===== src/rtl/version_reporter.sv =====
`timescale 1ns/1ps
// version_reporter: streams the build identity as a 14-byte framed packet on a valid/ready
// byte link. Define VERSION_BEACON_EN to add automatic frames every BEACON_PERIOD cycles.

package version_pkg;
  localparam logic [7:0]  C_VERSION_MAJOR  = 8'h00;
  localparam logic [7:0]  C_VERSION_MINOR  = 8'h00;
  localparam logic [7:0]  C_VERSION_PATCH  = 8'h00;
  localparam logic [7:0]  C_VERSION_BUILD  = 8'h34;
  localparam logic [15:0] C_VERSION_YEAR   = 16'h2025;
  localparam logic [7:0]  C_VERSION_MONTH  = 8'h11;
  localparam logic [7:0]  C_VERSION_DAY    = 8'h05;
  localparam logic [7:0]  C_VERSION_HOUR   = 8'h12;
  localparam logic [7:0]  C_VERSION_MINUTE = 8'h22;
  localparam logic [7:0]  C_VERSION_SECOND = 8'h09;
endpackage

module version_reporter
  import version_pkg::*;
#(
  parameter logic [7:0]  SYNC_BYTE     = 8'hA5,
  parameter int unsigned BEACON_PERIOD = 50_000_000
) (
  input  logic        clk,
  input  logic        rst_n,
  input  logic        req_i,
  input  logic [7:0]  status_i,
  output logic [7:0]  tx_data_o,
  output logic        tx_valid_o,
  input  logic        tx_ready_i,
  output logic        tx_last_o,
  output logic        busy_o,
  output logic        done_o,
  output logic [15:0] frame_count_o
);

  localparam logic [3:0] LAST_IDX = 4'd13;

  typedef enum logic [1:0] {
    S_IDLE,
    S_SEND,
    S_DONE
  } state_t;

  state_t      state_reg;
  logic [3:0]  index_reg;
  logic [7:0]  sum_reg;
  logic [7:0]  status_snap_reg;
  logic        pending_reg;
  logic [7:0]  tx_data_reg;
  logic        tx_valid_reg;
  logic        tx_last_reg;
  logic        busy_reg;
  logic        done_reg;
  logic [15:0] frame_count_reg;

  logic        beacon_tick;
  logic        start_req;
  logic        start_frame;
  logic        accept;
  logic [7:0]  sum_plus;
  logic [3:0]  next_index;

  // Byte at a given frame position; index 13 carries the checksum passed in as sum.
  function automatic logic [7:0] frame_byte(input logic [3:0] idx,
                                            input logic [7:0] snap,
                                            input logic [7:0] sum);
    logic [7:0] b;
    case (idx)
      4'd0:    b = SYNC_BYTE;
      4'd1:    b = C_VERSION_MAJOR;
      4'd2:    b = C_VERSION_MINOR;
      4'd3:    b = C_VERSION_PATCH;
      4'd4:    b = C_VERSION_BUILD;
      4'd5:    b = C_VERSION_YEAR[15:8];
      4'd6:    b = C_VERSION_YEAR[7:0];
      4'd7:    b = C_VERSION_MONTH;
      4'd8:    b = C_VERSION_DAY;
      4'd9:    b = C_VERSION_HOUR;
      4'd10:   b = C_VERSION_MINUTE;
      4'd11:   b = C_VERSION_SECOND;
      4'd12:   b = snap;
      default: b = sum;
    endcase
    return b;
  endfunction

`ifdef VERSION_BEACON_EN
  localparam int unsigned          BEACON_W    = $clog2(BEACON_PERIOD);
  localparam logic [BEACON_W-1:0]  BEACON_LAST = BEACON_W'(BEACON_PERIOD - 1);

  logic [BEACON_W-1:0] beacon_cnt_reg;

  always_ff @(posedge clk or negedge rst_n) begin
    if (!rst_n) begin
      beacon_cnt_reg <= '0;
    end else if (beacon_cnt_reg == BEACON_LAST) begin
      beacon_cnt_reg <= '0;
    end else begin
      beacon_cnt_reg <= beacon_cnt_reg + BEACON_W'(1);
    end
  end

  assign beacon_tick = (beacon_cnt_reg == BEACON_LAST);
`else
  assign beacon_tick = 1'b0;
`endif

  assign start_req  = req_i | beacon_tick;
  assign accept     = tx_valid_reg & tx_ready_i;
  assign sum_plus   = sum_reg + tx_data_reg;
  assign next_index = index_reg + 4'd1;

  // A queued request restarts straight out of DONE without passing through IDLE.
  assign start_frame = ((state_reg == S_IDLE) & (start_req | pending_reg)) |
                       ((state_reg == S_DONE) & pending_reg);

  always_ff @(posedge clk or negedge rst_n) begin
    if (!rst_n) begin
      state_reg       <= S_IDLE;
      index_reg       <= 4'd0;
      sum_reg         <= 8'd0;
      status_snap_reg <= 8'd0;
      pending_reg     <= 1'b0;
      tx_data_reg     <= 8'd0;
      tx_valid_reg    <= 1'b0;
      tx_last_reg     <= 1'b0;
      busy_reg        <= 1'b0;
      done_reg        <= 1'b0;
      frame_count_reg <= 16'd0;
    end else begin
      done_reg <= 1'b0;
      if (start_frame) begin
        state_reg       <= S_SEND;
        status_snap_reg <= status_i;
        sum_reg         <= 8'd0;
        index_reg       <= 4'd0;
        tx_data_reg     <= SYNC_BYTE;
        tx_valid_reg    <= 1'b1;
        tx_last_reg     <= 1'b0;
        busy_reg        <= 1'b1;
        // A request landing on the DONE restart cycle is itself a request while busy.
        pending_reg     <= (state_reg == S_DONE) ? start_req : 1'b0;
      end else begin
        case (state_reg)
          S_SEND: begin
            if (start_req) begin
              pending_reg <= 1'b1;
            end
            if (accept) begin
              if (index_reg == LAST_IDX) begin
                state_reg       <= S_DONE;
                tx_valid_reg    <= 1'b0;
                tx_last_reg     <= 1'b0;
                tx_data_reg     <= 8'd0;
                done_reg        <= 1'b1;
                frame_count_reg <= frame_count_reg + 16'd1;
              end else begin
                sum_reg     <= sum_plus;
                index_reg   <= next_index;
                tx_data_reg <= frame_byte(next_index, status_snap_reg, sum_plus);
                tx_last_reg <= (next_index == LAST_IDX);
              end
            end
          end
          S_DONE: begin
            pending_reg <= start_req;
            state_reg   <= S_IDLE;
            busy_reg    <= 1'b0;
          end
          default: begin
          end
        endcase
      end
    end
  end

  assign tx_data_o     = tx_data_reg;
  assign tx_valid_o    = tx_valid_reg;
  assign tx_last_o     = tx_last_reg;
  assign busy_o        = busy_reg;
  assign done_o        = done_reg;
  assign frame_count_o = frame_count_reg;

endmodule


===== config.mk =====
export PLATFORM = ihp-sg13g2
export DESIGN_NAME = version_reporter
export DESIGN_NICKNAME = d
export VERILOG_FILES = /design/src/rtl/version_reporter.sv
export SDC_FILE = /design/constraint.sdc
export NUM_CORES = 1
export LEC_CHECK = 0
export ABC_AREA = 1
export BUFFER_PORTS_ARGS = -buffer_cell sg13g2_buf_4
export CAP_MARGIN = 0
export CORE_MARGIN = 24
export CORE_UTILIZATION = 33
export CTS_CLUSTER_DIAMETER = 30
export CTS_CLUSTER_SIZE = 8
export DETAILED_ROUTE_END_ITERATION = 12
export GPL_TIMING_DRIVEN = 0
export PLACE_DENSITY = 0.6
export SLEW_MARGIN = 20
export SYNTH_ARGS = -nofsm -noshare
export SYNTH_HDL_FRONTEND = slang
export SYNTH_SLANG_ARGS = --single-unit

===== constraint.sdc =====
create_clock -name clk -period 1.9 [get_ports clk]
set_input_delay 0 -clock clk [delete_from_list [all_inputs] [get_ports clk]]
set_output_delay 0 -clock clk [all_outputs]
set_load 0.02 [all_outputs]

==> results.json, run 1 <==
{
  "synth_top_area_share_pct": 55.3,
  "drtAntennaViolNets": 0,
  "worst-path-stages": 16,
  "clock_latency_ns": 0.24,
  "synth.most_common_cell": "dfrbpq_1",
  "worst-path-max-fanout": 7,
  "yosys.area.top_type": "dfrbpq_1",
  "p_sw_uw": 958,
  "synth_seq_cells": 51,
  "cts_buffers": 9,
  "place.detailed.hpwl_um": 6560,
  "crit_buf_inv": 1,
  "vias_per_cell": 5.52,
  "antenna_found_initial": 0,
  "start_util_pct": 34.1,
  "crit_slowest_cell": "dfrbpq_1",
  "clock_skew_ns": 0.00800,
  "nNetsFinal": 351,
  "worstSetupStartpointType": "flip-flop",
  "drv_fanout": 0,
  "route.final.wire_length_um": 8340,
  "critPathCaptureType": "flip-flop",
  "fmax_ghz": 0.591,
  "dpl.cell_count": 318,
  "rr_worst_depth": 16,
  "grt_pass1_vias": 1932,
  "wl_metal2_um": 4700,
  "tightest_slew_ns": 0.356,
  "path_clk_slew_ns": 0.05,
  "synth_ff_type": "dfrbpq_1",
  "core_area_um2": 13200,
  "synthesis.nets": 278,
  "grt_first_pass_wirelength_um": 13200,
  "synth_area_um2": 4520,
  "cellLeakagePower_uw": 0.514,
  "nWellTaps": 0,
  "cpPeakStageDelay_ns": 0.27,
  "period_share_pct": 89.0,
  "timing_worst_setup_path_type": "reg2reg",
  "rsz0062_at_grt": "false",
  "largest_register_ffs": 16,
  "nFillCells": 811,
  "die_w_um": 165,
  "cts_tree": "built",
  "num_antenna_cells": 0,
  "rows": 30,
  "dieArea_um2": 27200,
  "cts_sinks": 51,
  "swShare_pct": 28.1,
  "wl_metal3_um": 3520,
  "seq_area_frac_synth_pct": 55.3,
  "vias": 1889,
  "cts_setup_buffers": 0,
  "syn_to_final_growth_pct": 21.7,
  "top_layer": "Metal4",
  "cap_violations": 0,
  "pwr-share-seq_pct": 59.2,
  "dr_wl_metal4_um": 122,
  "p_clk_share_pct": 12.4,
  "cts.path.max_buffers": 2,
  "die_y_um": 165,
  "dr.pass1.iters": 4,
  "synthTopCellsByArea": "dfrbpq_1 55%, nand2_1 6.9%, o21ai_1 6.4%, xor2_1 4.8%, xnor2_1 3.5%",
  "port_buffers": 39,
  "internal_power_uw": 2450,
  "fin_cells": 342,
  "htreeDepth": 3,
  "synth_cell_type_count": 24,
  "drv_slew": 0,
  "cp.arrival_ns": 1.81,
  "finalSetupViolCount": 0,
  "cts-root-buf": "buf_4",
  "grtUsageTotal_pct": 4.37,
  "gp_congestion": 0.460,
  "final-hold-violation-count": 0,
  "synth_area_per_cell_um2": 17.0,
  "syn_inst": 266,
  "yosysWarnings": 1,
  "overflow": 0,
  "routedWlPerCell_um": 24.4,
  "crit_family": "simple AND/OR/NAND/NOR gates",
  "final_util_pct": 41.6,
  "path_cells": "inv_4, nor2_2, nand2_2, nor2_2, nand3_1, nor2b_2, nand2_2, nor2b_2, nand2_2, nor2b_2, nand2_2, nor2b_2, nand2_2, nor2b_2, nand2_2, xnor2_1",
  "postCtsHoldBufs": 10,
  "critPathRequiredTime_ns": 2.02,
  "grt_start_max_net_pins": 9,
  "min_period_ns": 1.69,
  "r2r_setup_slack_ns": 0.21,
  "outcome": "finished clean",
  "drive_above_1_share_pct": 19.3,
  "hp-class": "in2async",
  "irDropWorstVdd_v": 0.0104,
  "drtIter0Drc": 51,
  "tns_ns": 0,
  "pwr-share-comb_pct": 28.4,
  "maxSlewHeadroom_pct": 85.8,
  "cpMostUsedCell": "nand2_2",
  "yosys-top-cells-count": "51 x dfrbpq_1, 43 x nand2_1, 32 x o21ai_1",
  "post_cts_resized": 0,
  "dpl_cell_area_um2": 5180,
  "powerDensity_nw_per_um2": 620,
  "drc": 0,
  "fin_area_um2": 5500,
  "pin_count": 40
}
==> power groups by stage <==
stage | Sequential [uW] | Clock, uW | Combinational, uW
2_1_floorplan | 2040 | 0 | 615
3_3_place_gp | 2040 | 0 | 926
3_5_place_dp | 2040 | 0 | 964
4_1_cts | 2020 | 438 | 981
5_1_grt | 2050 | 479 | 1090
6_report | 2020 | 421 | 969
==> stage by stage <==
step | setup WS [ns] | power (uW) | hold WS [ns]
4_1_cts | 0.206 | 3440 | 0.249
6_report | 0.209 | 3410 | 0.236
5_1_grt | 0.0384 | 3620 | 0.256
2_1_floorplan | 0.278 | 2660 | 0.0970
3_3_place_gp | 0.0814 | 2970 | 0.167
3_5_place_dp | 0.226 | 3010 | 0.170
==> cell families after synthesis <==
group	share of synthesized area [%]
AO/OA/AOI/OAI	10.3
XOR/XNOR	8.36
multiplexers	3.25
flip-flops	55.3
AND/OR/NAND/NOR	18.2
buffers and inverters	4.50
==> area by class of cell <==
type	instances	area [um2]	area share, %
plain buffers	3	21.8	0.396
multi-input cells	181	1810	33.0
flip-flops and latches	51	2500	45.4
clock buffers	9	131	2.38
clock inverters	5	27.2	0.495
repair buffers	62	824	15.0
inverters	31	181	3.30
==> layout by cell type (no fill, tap or decap), drive strengths merged, types with 3 or more instances in the layout <==
master       synthesis  routed
nand4                6       6
nand3                8       8
xnor2               11      11
inv                 31      36
nor2                20      20
o21ai               32      32
nand2               50      50
dlygate4sd3          0      10
dfrbpq              51      51
nor3                 3       3
xor2                15      15
a22oi                4       4
nor2b                9       9
mux2                 8       8
buf                  3      64
a21oi               10      10
==> per-layer routing <==
| metal | track usage [%] | vias up |
|---|---|---|
| Metal2 | 11.4 | 809 |
| Metal4 | 0 | 0 |
| Metal5 | 0 | - |
| Metal3 | 6.64 | 20 |
| Metal1 | - | 1060 |
==> tightest hold or removal path, stage by stage <==
cell	delay [ns]
buf_4	0.06
buf_1	0.12
buf_1	0.16
==> path summary, 6_finish.rpt <==
kind,start,to
max,index_reg[0],frame_count_o[14]
min,rst_n,tx_data_o[6]
max reg2reg,index_reg[0],frame_count_o[14]
min reg2reg,tx_last_o,tx_last_o
max in group asynchronous,rst_n,status_snap_reg[6]
min in group clk,tx_last_o,tx_last_o
(Power assumes the default switching activity.)
==> run 2: changes to the inputs <==
- SETUP_SLACK_MARGIN: unset -> 0.5
==> results.json, run 2 (same netlist as run 1, synthesis figures left out) <==
{
  "final_cell_mix": "52 x buf_1, 48 x buf_4, 38 x dfrbpq_1",
  "finalSetupViolCount": 0,
  "r2r_end": "frame_count_o[9]",
  "use_metal4_pct": 0,
  "syn_to_final_growth_pct": 31.4,
  "gp_congestion": 0.457,
  "hp-start": "tx_ready_i",
  "powerDensity_nw_per_um2": 608,
  "drtAntennaViolNets": 0,
  "nWellTaps": 0,
  "cp.arrival_ns": 1.78,
  "fin_ws_ns": 0.224,
  "die_y_um": 165,
  "cts_sinks": 51,
  "final-hold-violation-count": 0,
  "clock_latency_ns": 0.23,
  "power.total_uw": 3610,
  "vias_per_cell": 5.39,
  "period_share_pct": 88.2,
  "crit_slowest_cell": "dfrbpq_2",
  "path_clk_slew_ns": 0.05,
  "crit_family": "simple AND/OR/NAND/NOR gates",
  "multi_input_area_um2": 1870,
  "largest_register_ffs": 16,
  "final_common_cell": "buf_1",
  "critPathRequiredTime_ns": 2.01,
  "cpMostUsedCell": "buf_1",
  "tightest_slew_ns": 0.351,
  "grtUsageTotal_pct": 4.36,
  "use_metal3_pct": 6.64,
  "die_w_um": 165,
  "fin_cells": 383,
  "dr.pass1.iters": 4,
  "port_buffers": 39,
  "pre_cts_slack_ns": 0.0349,
  "pin_count": 40,
  "cap_violations": 0,
  "drc": 0,
  "drv_slew": 0,
  "dieArea_um2": 27200,
  "cts-root-buf": "buf_4",
  "cpPeakStageDelay_ns": 0.20,
  "grt_busiest_layer": "Metal2",
  "r2r_setup_slack_ns": 0.22,
  "hold_end": "done_o",
  "route.final.wire_length_um": 8860,
  "cellLeakagePower_uw": 0.491,
  "drv_fanout": 0,
  "metal2_usage_pct": 11.4,
  "grt_first_pass_wirelength_um": 13200,
  "rr_worst_depth": 16,
  "vias": 2066,
  "tns_ns": 0,
  "fmax_ghz": 0.597,
  "swShare_pct": 28.1,
  "cts_buffers": 9,
  "p_clk_share_pct": 11.9,
  "routedWlPerCell_um": 23.1,
  "hp-class": "in2reg",
  "internal_power_uw": 2590,
  "outcome": "finished clean",
  "maxSlewHeadroom_pct": 86.0,
  "place.detailed.hpwl_um": 6310,
  "overflow": 0,
  "pwr-share-seq_pct": 55.9,
  "start_util_pct": 34.1,
  "nFillCells": 814,
  "whs_path_depth": 5,
  "num_antenna_cells": 0,
  "core_area_um2": 13200,
  "min_period_ns": 1.68,
  "pwr-share-comb_pct": 32.2,
  "dpl.cell_count": 317,
  "irDropWorstVdd_v": 0.0146,
  "nNetsFinal": 390,
  "cts_tree": "built",
  "r2r_start": "state_reg[1]",
  "crit_buf_inv": 7,
  "htreeDepth": 3,
  "antenna_found_initial": 0,
  "worstSetupStartpointType": "flip-flop",
  "ff_latch_area_um2": 2520,
  "drtIter0Drc": 76,
  "critPathCaptureType": "flip-flop",
  "p_sw_uw": 1010,
  "clock_skew_ns": 0.00570,
  "rsz0062_at_grt": "true",
  "worst-path-max-fanout": 2,
  "timing_worst_setup_path_type": "reg2reg",
  "cts.path.max_buffers": 2,
  "rows": 30,
  "drive_above_1_share_pct": 26.4,
  "grt_pass1_vias": 2023,
  "grt_start_max_net_pins": 9,
  "path_cells": "inv_4, nand4_1, nor2_2, buf_8, nand3_1, nor2b_2, nand2_2, nor2b_2, nand2_2, nor2b_2, buf_1, buf_1, buf_1, buf_1, buf_1, xor2_1"
}
[run 2: per-stage QoR]
stage	utilization (%)	hold slack, ns	instance area, um2
detailed placement	39.1	0.166	5170
finish	44.9	0.123	5930
global placement	38.5	0.166	5090
floorplan	-	0.0970	4520
CTS	42.8	0.0384	5660
global route	44.9	0.125	5930
[run 2: area by class of cell]
| cell class | instances | share of cell area, % |
|---|---|---|
| Clock inverter | 5 | 0.459 |
| Clock buffer | 11 | 2.45 |
| Buffer | 3 | 0.642 |
| Multi-Input combinational cell | 181 | 31.4 |
| Sequential cell | 51 | 42.5 |
| Inverter | 31 | 3.12 |
| Timing Repair Buffer | 101 | 19.4 |
[run 2: worst min-delay path, cell delays in order]
cell and delay, ns:
buf_4 0.06, nand4_1 0.06, nor2_2 0.06, buf_1 0.07, buf_1 0.08
[run 2: worst max-delay path by stage]
stage | start | to | slack [ns] | cells past startpoint
finish | state_reg[1] | frame_count_o[9] | 0.22 | 16
floorplan | state_reg[1] | frame_count_o[14] | 0.32 | 15
global route | state_reg[1] | frame_count_o[9] | 0.09 | 16
CTS | index_reg[0] | frame_count_o[14] | 0.30 | 17
detailed placement | index_reg[0] | frame_count_o[14] | 0.03 | 17
global placement | index_reg[3] | frame_count_o[14] | 0.12 | 16
[run 2: per-layer routing]
layer | vias to the layer above | routed length [um] | share of wire [%]
Metal1 | 1137 | - | -
Metal4 | 4 | 228 | 2.6
Metal3 | 52 | 3720 | 42
Metal2 | 873 | 4880 | 55
Metal5 | - | 22 | 0.25
[run 2: power groups by stage]
stage / registers, uW / clock network, uW / logic [uW]
3_3_place_gp: 2040 / 0 / 924
2_1_floorplan: 2050 / 0 / 615
5_1_grt: 2040 / 483 / 1290
6_report: 2020 / 429 / 1160
4_1_cts: 2020 / 440 / 1030
3_5_place_dp: 2050 / 0 / 963
[run 2: what timing repair did]
action	in CTS	in global routing
resized for setup	9	28
pin swaps	7	8
setup endpoints to repair	17	22
hold buffers	9	0
setup buffers	18	23
endpoints found under the hold margin	9	0
==> run 3: changes to the inputs <==
- RECOVER_POWER: unset -> 50
==> results.json, run 3 (same netlist as run 1, synthesis figures left out) <==
{
  "outcome": "finished clean",
  "hp-class": "in2reg",
  "die_y_um": 165,
  "powerDensity_nw_per_um2": 614,
  "cpMostUsedCell": "buf_1",
  "cap_violations": 0,
  "dr.pass1.iters": 4,
  "num_antenna_cells": 0,
  "tns_ns": 0,
  "final_util_pct": 44.2,
  "grt_first_pass_wirelength_um": 13200,
  "fmax_ghz": 0.595,
  "antenna_found_initial": 0,
  "finalSetupViolCount": 0,
  "nWellTaps": 0,
  "final_common_cell": "buf_1",
  "grt_pass1_vias": 2023,
  "drive_above_1_share_pct": 22.5,
  "drtIter0Drc": 85,
  "vias_per_cell": 5.36,
  "nFillCells": 820,
  "rows": 30,
  "drc": 0,
  "critPathCaptureType": "flip-flop",
  "dpl_cell_area_um2": 5170,
  "crit_family": "simple AND/OR/NAND/NOR gates",
  "core_area_um2": 13200,
  "pin_count": 40,
  "cts_tree": "built",
  "cpPeakStageDelay_ns": 0.21,
  "port_buffers": 39,
  "drv_fanout": 0,
  "tightest_slew_ns": 0.350,
  "drtAntennaViolNets": 0,
  "maxSlewHeadroom_pct": 86.1,
  "cts_buffers": 9,
  "crit_slowest_cell": "dfrbpq_1",
  "routedWlPerCell_um": 23.1,
  "timing_worst_setup_path_type": "reg2reg",
  "overflow": 0,
  "cts_sinks": 51,
  "route.final.wire_length_um": 8860,
  "clock_skew_ns": 0.00636,
  "cellLeakagePower_uw": 0.493,
  "fin_cells": 383,
  "nNetsFinal": 390,
  "path_clk_slew_ns": 0.05,
  "crit_buf_inv": 6,
  "min_period_ns": 1.68,
  "dieArea_um2": 27200,
  "vias": 2051,
  "drv_slew": 0,
  "grt_start_max_net_pins": 9,
  "grtUsageTotal_pct": 4.36,
  "cts.path.max_buffers": 2,
  "largest_register_ffs": 16,
  "path_cells": "nand4_1, nor2_2, buf_8, nand3_1, nor2b_2, nand2_2, nor2b_2, nand2_2, nor2b_2, buf_1, buf_1, buf_1, buf_1, buf_1, xor2_1",
  "start_util_pct": 34.1,
  "worst-path-max-fanout": 3,
  "cts-root-buf": "buf_4",
  "worstSetupStartpointType": "flip-flop",
  "place.detailed.hpwl_um": 6310,
  "htreeDepth": 3,
  "rsz0062_at_grt": "true",
  "final_cell_mix": "64 x buf_1, 41 x dfrbpq_1, 36 x buf_4",
  "period_share_pct": 88.5,
  "hold_slack_ns": 0.125,
  "critPathRequiredTime_ns": 2.00,
  "dpl.cell_count": 317,
  "gp_congestion": 0.457,
  "syn_to_final_growth_pct": 29.3,
  "fin_area_um2": 5840,
  "die_w_um": 165,
  "final-hold-violation-count": 0,
  "clock_latency_ns": 0.23,
  "cp.arrival_ns": 1.78,
  "irDropWorstVdd_v": 0.0146
}
==> run 3: cell count changes in the layout (fill, tap and decap cells not counted) <==
cell,delta
dfrbpq_2,-3
buf_4,-12
dfrbpq_1,+3
buf_1,+12
==> run 3: path summary, 6_finish.rpt <==
kind	slack, ns	startpoint	cells after the start	endpoint
max in group asynchronous	1.38	rst_n	3	sum_reg[5]
worst max-delay path	0.22	tx_valid_o	15	frame_count_o[9]
min in group asynchronous	0.22	rst_n	2	tx_data_o[5]
worst min register to register	0.30	tx_last_o	2	tx_last_o
worst min-delay path	0.12	tx_ready_i	5	done_o
worst max register to register	0.22	tx_valid_o	15	frame_count_o[9]
==> run 3: report_power, final <==
group	switching [uW]	internal, uW	total (uW)
clock	233	194	428
combinational	640	507	1150
sequential	135	1880	2010
total	1010	2580	3590
==> run 3: area by class of cell <==
cell class	count	area, um2	area share (%)
flip-flops and latches	51	2520	43.1
multi-input cells	181	1870	31.9
repair buffers	101	1060	18.2
inverters	31	185	3.17
clock buffers	11	145	2.49
plain buffers	3	38.1	0.652
clock inverters	5	27.2	0.466
==> run 3: stage by stage <==
step	worst slack, ns	power (uW)
after floorplan	0.317	2660
after global placement	0.116	2970
after detailed placement	0.0349	3010
after CTS	0.298	3490
after global routing	0.0705	3800
final	0.219	3590
==> run 3: layer usage <==
metal   global-route usage (%)  wire length (um)  vias to the layer above
Metal5                       0                 0                        -
Metal1                       -                 -                     1139
Metal2                    11.4              4920                      873
Metal4                       0               196                        0
Metal3                    6.64              3740                       39
==> run 3: what timing repair did <==
action,in CTS,in global routing
endpoints found under the setup margin,17,22
hold buffers,9,0
pin swaps,7,8
setup buffers,18,23
endpoints found under the hold margin,9,0
gates resized for setup,9,28
==> run 3: worst min-delay path: stages <==
cell and delay [ns]:
buf_4 0.06, nand4_1 0.06, nor2_2 0.06, buf_1 0.07, buf_1 0.08
